`config.mk`:
```
export PLATFORM = ihp-sg13g2
export DESIGN_NAME = hazard_forward_unit_gen
export DESIGN_NICKNAME = d
export VERILOG_FILES = /design/src/rtl/hazard_forward_unit_gen.sv
export SDC_FILE = /design/constraint.sdc
export NUM_CORES = 1
export LEC_CHECK = 0
export ABC_AREA = 1
export BUFFER_PORTS_ARGS = -buffer_cell sg13g2_buf_2
export CORE_UTILIZATION = 35
export DETAILED_ROUTE_END_ITERATION = 16
export GPL_ROUTABILITY_DRIVEN = 1
export MAX_ROUTING_LAYER = Metal4
export SETUP_SLACK_MARGIN = 0.1
export SLEW_MARGIN = 25
export SYNTH_ARGS = -nofsm -noshare
export SYNTH_HDL_FRONTEND = slang
export SYNTH_SLANG_ARGS = --single-unit
```
`constraint.sdc`:
```
create_clock -name clk -period 1.2 [get_ports clk]
set_clock_uncertainty 0.2 [all_clocks]
set_input_delay 0.18 -clock clk [delete_from_list [all_inputs] [get_ports clk]]
set_output_delay 0.18 -clock clk [all_outputs]
set_load 0.01 [all_outputs]
```
`src/rtl/hazard_forward_unit_gen.sv`:
```
// +--------------------------------------------------------------------------+
// | hazard_forward_unit_gen                                                  |
// | Operand forwarding selects and load-use stall control for a 5-stage      |
// | pipeline, driven by an internal EX/MEM/WB destination scoreboard.        |
// | Optional: define HAZARD_STALL_COUNT_EN to add a saturating stall counter.|
// | Revision: 1.0                                                            |
// +--------------------------------------------------------------------------+
`default_nettype none

module hazard_forward_unit_gen #(
    parameter int NUM_SRC     = 3,
    parameter int REG_W       = 5,
    parameter int ZERO_REG_HW = 1
) (
    input  logic                       clk,
    input  logic                       clr,
    input  logic                       id_valid,
    input  logic [REG_W-1:0]           id_rd,
    input  logic                       id_rf_en,
    input  logic                       id_load,
    input  logic [NUM_SRC*REG_W-1:0]   id_src,
    input  logic [NUM_SRC-1:0]         id_src_used,
    input  logic                       id_flush,
    output logic [2*NUM_SRC-1:0]       fwd_sel,
    output logic                       stall,
    output logic                       pc_le,
    output logic                       if_id_le,
    output logic                       bubble_sel
`ifdef HAZARD_STALL_COUNT_EN
    ,
    output logic [15:0]                stall_count
`endif
);

    typedef struct packed {
        logic             v;
        logic [REG_W-1:0] rd;
        logic             rf_en;
        logic             ld;
    } rec_t;

    rec_t ex_q, ex_d, mem_q, wb_q;
    logic [NUM_SRC-1:0] w_ld_use;

    // Load flags of the older stages are kept for record completeness only.
    logic w_unused;
    assign w_unused = ^{mem_q.ld, wb_q.ld};

    for (genvar i = 0; i < NUM_SRC; i++) begin : g_src
        logic [REG_W-1:0] w_tag;
        logic             w_zero;
        logic             w_ex_hit;
        logic             w_mem_hit;
        logic             w_wb_hit;
        logic [1:0]       w_sel;

        assign w_tag     = id_src[i*REG_W +: REG_W];
        assign w_zero    = (ZERO_REG_HW != 0) && (w_tag == '0);
        assign w_ex_hit  = id_src_used[i] & ex_q.v  & ex_q.rf_en  & (ex_q.rd  == w_tag) & ~w_zero;
        assign w_mem_hit = id_src_used[i] & mem_q.v & mem_q.rf_en & (mem_q.rd == w_tag) & ~w_zero;
        assign w_wb_hit  = id_src_used[i] & wb_q.v  & wb_q.rf_en  & (wb_q.rd  == w_tag) & ~w_zero;

        // A load in EX has no data yet, so it is skipped and older stages may still supply.
        always_comb begin
            w_sel = 2'd0;
            if (w_ex_hit && !ex_q.ld) begin
                w_sel = 2'd3;
            end else if (w_mem_hit) begin
                w_sel = 2'd2;
            end else if (w_wb_hit) begin
                w_sel = 2'd1;
            end
        end

        assign fwd_sel[2*i +: 2] = w_sel;
        assign w_ld_use[i]       = w_ex_hit & ex_q.ld;
    end

    assign stall      = id_valid & ~id_flush & (|w_ld_use);
    assign pc_le      = ~stall;
    assign if_id_le   = ~stall;
    assign bubble_sel = stall;

    always_comb begin
        ex_d = '0;
        if (id_valid && !id_flush && !stall) begin
            ex_d = {1'b1, id_rd, id_rf_en, id_load};
        end
    end

    always_ff @(posedge clk or posedge clr) begin
        if (clr) begin
            ex_q  <= '0;
            mem_q <= '0;
            wb_q  <= '0;
        end else begin
            ex_q  <= ex_d;
            mem_q <= ex_q;
            wb_q  <= mem_q;
        end
    end

`ifdef HAZARD_STALL_COUNT_EN
    logic [15:0] stall_count_q;

    always_ff @(posedge clk or posedge clr) begin
        if (clr) begin
            stall_count_q <= 16'd0;
        end else if (stall && (stall_count_q != 16'hFFFF)) begin
            stall_count_q <= stall_count_q + 16'd1;
        end
    end

    assign stall_count = stall_count_q;
`endif

endmodule

`default_nettype wire

```
## Yosys cells after proc, flatten, opt, wreduce, memory -nomap -nowiden

Cells that the tools add are included.

- Bits in registers: 22
- Input bits: 29
- Output and inout bits: 10
- Word-level logic and storage cells: 87

- Equality and inequality tests: 9
- Mux-type cells: 10
- Bitwise operators: 46
- Reduce and logical (&&, ||, !) cells: 12

Operator list:

| kind | number |
|---|---|
| $eq 5x5->1 | 9 |
| $and 1x1->1 | 41 |
| $logic_not 5->1 | 3 |
| $mux 2 | 6 |
| $mux 8 | 1 |
| $logic_and 1x1->1 | 5 |
| $not 1->1 | 5 |
| $logic_not 1->1 | 3 |
| $mux 1 | 3 |
| $reduce_or 3->1 | 1 |

## Depth between registers and ports, before layout

Gate-level depths: netlist of run 1.

- Depth after elaboration: 10
- Depth in mapped cells: 10
- Mapped depth without buffers: 10

## Worst setup path before layout of run 1

No wires, ideal clock.

- Path type: register -> output
- From: reg ex_q[3] (netlist name)
- To: out stall
- Arrival: 0.800 ns
- Data required time: 0.820 ns
- Slack: 0.020 ns
- Stages on the path, launching flop included: 9
- Path buffers: 1
- Cell sequence: dfrbpq_1 > xnor2_1 > nand2_1 > nor2_1 > nand2_1 > nand3_1 > nand2_2 > inv_1 > buf_1

- Cells in the longest elaborated chain, start to end: 6
- Elaborated cells on any way between the ends: 14
- Those cells by class: eq/ne: 3; bitwise: 10; reduce/logical: 1

RTL lines:

| item | line | text |
|---|---|---|
| start, declared | 42 | `rec_t ex_q, ex_d, mem_q, wb_q;` |
| start signal, assigned | 93 | `ex_q <= '0;` |
| start signal, assigned | 97 | `ex_q <= ex_d;` |
| $eq 5x5->1 | 59 | `assign w_ex_hit = id_src_used[i] & ex_q.v & ex_q.rf_en & (ex_q.rd == w_tag) & ~w_zero;` |
| $and 1x1->1 (2 in series) | 59 |  |
| $and 1x1->1 | 76 | `assign w_ld_use[i] = w_ex_hit & ex_q.ld;` |
| $reduce_or 3->1 * | 79 | `assign stall = id_valid & ~id_flush & (\|w_ld_use);` |
| $and 1x1->1 * | 79 |  |
| end, declared | 25 | `output logic stall,` |

Every way passes the cells marked *; elsewhere a longest branch is shown, timed or not.

## Final worst setup path of run 1

- From: reg ex_q[4] (netlist name)
- To: out fwd_sel[5]

- Cells in the longest elaborated chain, start to end: 5

RTL lines:

| item | line | text |
|---|---|---|
| $eq 5x5->1 | 59 |  |
| $and 1x1->1 (2 in series) | 59 |  |
| $logic_and 1x1->1 | 66 | `if (w_ex_hit && !ex_q.ld) begin` |
| $mux 2 | 66 |  |
| end, declared | 24 | `output logic [2*NUM_SRC-1:0] fwd_sel,` |

No other way between the ends.

==> metrics.txt, run 1 <==
status=finished, violations left; failing checks=negative setup slack; Hold Crit Class=reg2reg; layout cell share with drive strength beyond 1=37.86%; CTS H-tree depth=2; initial antenna violation count=0; CP required=0.82 ns; Highest Clock Rate=0.7101 GHz; Die W=119.8 um; Port-buffer cells=38; Worst VDD drop=5.533 mV; wire length per cell=21.37 um; Num CTS Buffers=5; Cell Int Power=1.306 mW; Tcrit/Tclk final=117.4%; nets=271; GRT Resource Usage Total=7.412%; Setup TNS=-2.690 ns; RSZ-0062 raised after global routing=true; RePlAce Congestion=0.6401; Least-Margin Pin Slew=0.2359 ns; sequential cell area=1101 um2; startpoint types=flip-flop; most instantiated cells after synthesis=nand2_1 (25), xnor2_1 (25), dfrbpq_1 (22), nor2_1 (21), xor2_1 (16); CP endpoint kind=output pin; Clk pwr share=20.5%; vias in the first global route=1,298; Tot Pwr=1.574 mW; synthesis-stage register bit count=22; fin. max-slew vios=0; Sw Share=17.00%; Crit Path Class=reg2out; Fill cells=424; Final Critical Period=1.408 ns; post-route DRC violation count=0; post-route ant nets=0; max-fanout violation count=0; full die area=14,350 um2; latest clock arrival within the worst-skew pair=0.19 ns; ant diodes=0; Starting Density=35.82%; power per cell area=462.5 nW/um2; largest cells by area after synthesis=dfrbpq_1 (43%), xnor2_1 (14%), xor2_1 (9.2%), nand2_1 (7.2%), nor2_1 (6.1%); worst path arrival time=1.03 ns; post-synth top area cell=dfrbpq_1; Syn Area/Cell=14.98 um2; total number of vias=1,198; Sequential Power Share=66.7%; final wirelength=5193 um; tapcell count=0; Yosys Warn Count=1; Mapped Nets=197; Setup WS post-layout=-0.2082 ns; synth unique cells=20; area grow syn2layout=35.26%; Sink Count=22; part of the power in combinational logic=12.9%; overflow left after global routing=0; Rel. slew slack=90.59%; fin area=3404 um2; largest net degree at the start of global routing=9; initial DRC count=30; LEAKAGE=245.2 nW; Cell Rows=22; TritonCTS clock tree=built; Switch Pwr=0.2677 mW; core area=7025 um2; Vias per Instance=4.930; post-synth top area share=42.83%; Synth Flop Type=dfrbpq_1; drt first pass iters=4; setup violators final=18; Multi-input gate area=1437 um2; root buf cell=buf_4; post-synthesis sequential area ratio=42.83%; number of max-cap violations=0; Mapped Cells=168; CP max FO=5; Worst-path clk slew=0.04 ns; Hold WS=0.01717 ns; die height=119.8 um; Netlist Area Pre-Place=2517 um2; final hold vios=0; global-route wire length before repair=8416 um; Placed Area=3072 um2; Max clock buf depth=2; post-place setup slack=-0.1167 ns; DP HPWL=4290 um; # IOs=39
[layout by cell type, fill, tap and decap left out, types with 6 or more instances in the layout]
cell type and count:
buf_1 22, inv_1 12, dfrbpq_2 13, dfrbpq_1 9, nor2b_1 7, xnor2_1 25, nand2_1 21, nor2_1 11
nand2_2 6, buf_4 6, nand3_1 9, dlygate4sd3_1 7, nor2_2 13, buf_2 38, xor2_1 16
[logic make-up (layout without fill, tap and decap cells)]
family	after synthesis	after routing	synth area share, %
and+or+nand+nor	83	83	27.90
DFF	22	22	42.83
AOI/OAI and AO/OA	4	4	1.442
buffers and inverters	18	93	4.182
xor gates and xnor gates	41	41	23.65
[power groups by stage]
stage | logic, mW | registers [mW] | clock network, mW
after floorplan | 0.0980 | 1.05 | 0
after global placement | 0.179 | 1.06 | 0
after detailed placement | 0.181 | 1.06 | 0
after CTS | 0.198 | 1.05 | 0.331
after global routing | 0.225 | 1.05 | 0.368
final | 0.203 | 1.05 | 0.322
[critical path, cell delays in order, from the launching register on]
cell and delay (ns):
dfrbpq_2 0.23, xnor2_1 0.11, nand2_1 0.08, nor2_2 0.08, buf_1 0.08, nand3_1 0.12
nand2_1 0.06, buf_2 0.09
[stage by stage]
| step | cells | util [%] |
|---|---|---|
| after floorplan | 168 | - |
| after global placement | 224 | 43.72 |
| after detailed placement | 224 | 43.72 |
| after CTS | 241 | 47.55 |
| after global routing | 243 | 48.45 |
| final | 243 | 48.45 |
[metal layers]
metal,GRT usage [%],vias to the layer above,wire [um]
Metal1,-,692,-
Metal2,13.98,493,2849
Metal3,8.057,13,2266
Metal4,0,0,77
Metal5,-,-,0
[registers in the layout (all words and copies together), names as in the netlist]
signal	count
wb_q	7
ex_q	8
mem_q	7
[path summary, 6_finish.rpt]
check,start,to,slack [ns],cells after the start
max,ex_q[4],fwd_sel[5],-0.21,7
min,ex_q[7],mem_q[7],0.02,0
max reg2reg,ex_q[4],ex_q[1],-0.11,11
min reg2reg,ex_q[7],mem_q[7],0.02,0
max in group asynchronous,clr,wb_q[4],0.49,3
min in group asynchronous,clr,ex_q[1],0.19,2
[final cells by class]
| class | instances | share of cell area, % |
|---|---|---|
| clock inverters | 2 | 0.3198 |
| multi-input cells | 128 | 42.22 |
| clock buffers | 6 | 2.345 |
| inverters | 16 | 2.985 |
| repair buffers | 69 | 19.78 |
| flip-flops and latches | 22 | 32.36 |
[repair_timing]
item	4_1_cts	5_1_grt
hold buffers	7	0
pin swaps	8	7
resized for setup	14	9
setup buffers	2	2
endpoints found under the setup margin	18	18
hold endpoints to repair	7	0
cloned	0	0
No activity file was read; power rests on OpenSTA's default activity.
==> run 2: changes to the inputs <==
--- a/config.mk
+++ b/config.mk
@@ -16,3 +16,4 @@
 export SYNTH_ARGS = -nofsm -noshare
 export SYNTH_HDL_FRONTEND = slang
 export SYNTH_SLANG_ARGS = --single-unit
+export TNS_END_PERCENT = 30
==> run 2 against run 1 <==
The flow still finishes with violations (negative setup slack). Maximum frequency decreased by 0.27%. First-iteration DRC count down 10%. Total power increased by 0.13%. Clock-buffer cell count unchanged. Critical path depth is the same. Sequential power about the same. Flip-flop and latch count unchanged. Critical endpoint unchanged. Largest cell class unchanged. Largest power group unchanged. Highest routed layer unchanged.
==> metrics.txt, run 2 (synthesis gave the netlist of run 1 again) <==
status=finished, violations left; failing checks=negative setup slack; Tcrit/Tclk final=117.7%; post-route DRC violation count=0; Placed Area=3072 um2; Fill cells=424; Largest regs=ex_q (8), mem_q (7), wb_q (7); area grow syn2layout=35.26%; Max clock buf depth=2; LEAKAGE=245.2 nW; CTS H-tree depth=2; RePlAce Congestion=0.6401; CP Cell Sequence=xnor2_1, nand2_1, nor2_2, buf_1, nand3_1, nand2_1, buf_2; Metal3 routed WL=2271 um; full die area=14,350 um2; post-place setup slack=-0.1167 ns; root buf cell=buf_4; Hold Crit Class=reg2reg; Metal2 Routed Length=2908 um; Die W=119.8 um; most frequent cells in the layout=buf_2 (38), xnor2_1 (25), buf_1 (22); Least-Margin Pin Slew=0.2355 ns; setup slack, reg-to-reg=-0.14 ns; Worst VDD drop=5.592 mV; Setup WS post-layout=-0.2120 ns; number of max-cap violations=0; Crit Path Class=reg2out; Num CTS Buffers=5; Vias per Instance=4.848; tapcell count=0; slowest stage delay, CP=0.23 ns; initial DRC count=27; Worst-path clk slew=0.04 ns; DP HPWL=4290 um; Register-to-Register Path Depth=11; Hold WS=0.01711 ns; Starting Density=35.82%; CP endpoint kind=output pin; hold path startpoint=ex_q[7]; overflow left after global routing=0; power per cell area=463.1 nW/um2; final hold vios=0; final wirelength=5190 um; Highest Clock Rate=0.7082 GHz; slowest cell on the critical path=dfrbpq_2; Sink Count=22; die height=119.8 um; core area=7025 um2; global-route wire length before repair=8416 um; RR Endpoint=ex_q[1]; Setup TNS=-2.973 ns; Critical path buffers and inverters=2; wire length per cell=21.36 um; WHS Endpoint=mem_q[7]; most common cell after layout, fill and taps aside=buf_2; Port-buffer cells=38; # IOs=39; FF-to-FF Start=ex_q[4]; Final Critical Period=1.412 ns; drt first pass iters=4; Top reg by flops=ex_q; TritonCTS clock tree=built; largest net degree at the start of global routing=9; Cell Rows=22; layout cell share with drive strength beyond 1=37.86%; post-route ant nets=0; CP top delay family=simple AND/OR/NAND/NOR gates; fin area=3404 um2; Post-Layout Cell Count=243; latest clock arrival within the worst-skew pair=0.19 ns; vias in the first global route=1,298; DP Cell Count=224; CP max FO=5; nets=271; worst path arrival time=1.03 ns; startpoint types=flip-flop; setup violators final=18; hold depth=0; ant diodes=0; WL Metal4=11 um; GRT Resource Usage Total=7.412%; CP required=0.82 ns; max reg flops=8; max-fanout violation count=0; CP most frequent cell=nand2_1; RSZ-0062 raised after global routing=true; initial antenna violation count=0; total number of vias=1,178; fin. max-slew vios=0; Rel. slew slack=90.61%
-- run 2: cell counts in the layout (fill, tap and decap cells not counted) --
Identical to the previous run, type by type.
-- run 2: area by class of cell --
cell class,instances,area [um2],share of cell area [%]
clock inverters,2,10.89,0.3198
clock buffers,6,79.83,2.345
repair buffers,69,673.1,19.78
multi-input cells,128,1437,42.22
inverters,16,101.6,2.985
flip-flops and latches,22,1101,32.36
-- run 2: worst max path at each step --
stage / start / end / slack, ns / cells after the start
floorplan: ex_q[6] / stall / 0.08 / 9
global placement: id_src[11] / ex_q[3] / -0.11 / 10
detailed placement: id_src[11] / ex_q[2] / -0.12 / 10
CTS: ex_q[4] / fwd_sel[5] / -0.21 / 7
global route: ex_q[4] / fwd_sel[4] / -0.30 / 7
finish: ex_q[4] / fwd_sel[5] / -0.21 / 7
-- run 2: power by group --
group | internal [mW] | switching, mW | total [mW]
Sequential | 1.03 | 0.0208 | 1.05
Combinational | 0.110 | 0.0922 | 0.203
Clock | 0.168 | 0.157 | 0.325
-- run 2: what timing repair did --
item,in CTS,in global routing
pin swaps,11,5
setup endpoints to repair,18,18
endpoints found under the hold margin,7,0
gates resized for setup,14,9
setup buffers,2,2
hold buffers,7,0
-- run 2: worst reg2reg max path, stage by stage (launching register included) --
cell and delay [ns]:
dfrbpq_2 0.23, buf_1 0.10, a21oi_2 0.06, nand2_2 0.04
nor2_2 0.04, nand2_1 0.04, nand3_1 0.12, nand2_2 0.07
buf_1 0.07, buf_1 0.07, nand2_2 0.10, nor2b_1 0.07
-- run 2: layer usage --
layer	vias to the layer above	share of wire, %	global-route usage [%]
Metal5	-	0	-
Metal4	0	0.21	0
Metal3	4	44	8.057
Metal2	483	56	13.98
Metal1	691	-	-
-- run 2: per-stage QoR --
step / total power, mW / util, %
2_1_floorplan: 1.147 / -
3_3_place_gp: 1.235 / 43.72
3_5_place_dp: 1.237 / 43.72
4_1_cts: 1.577 / 47.55
5_1_grt: 1.644 / 48.45
6_report: 1.576 / 48.45
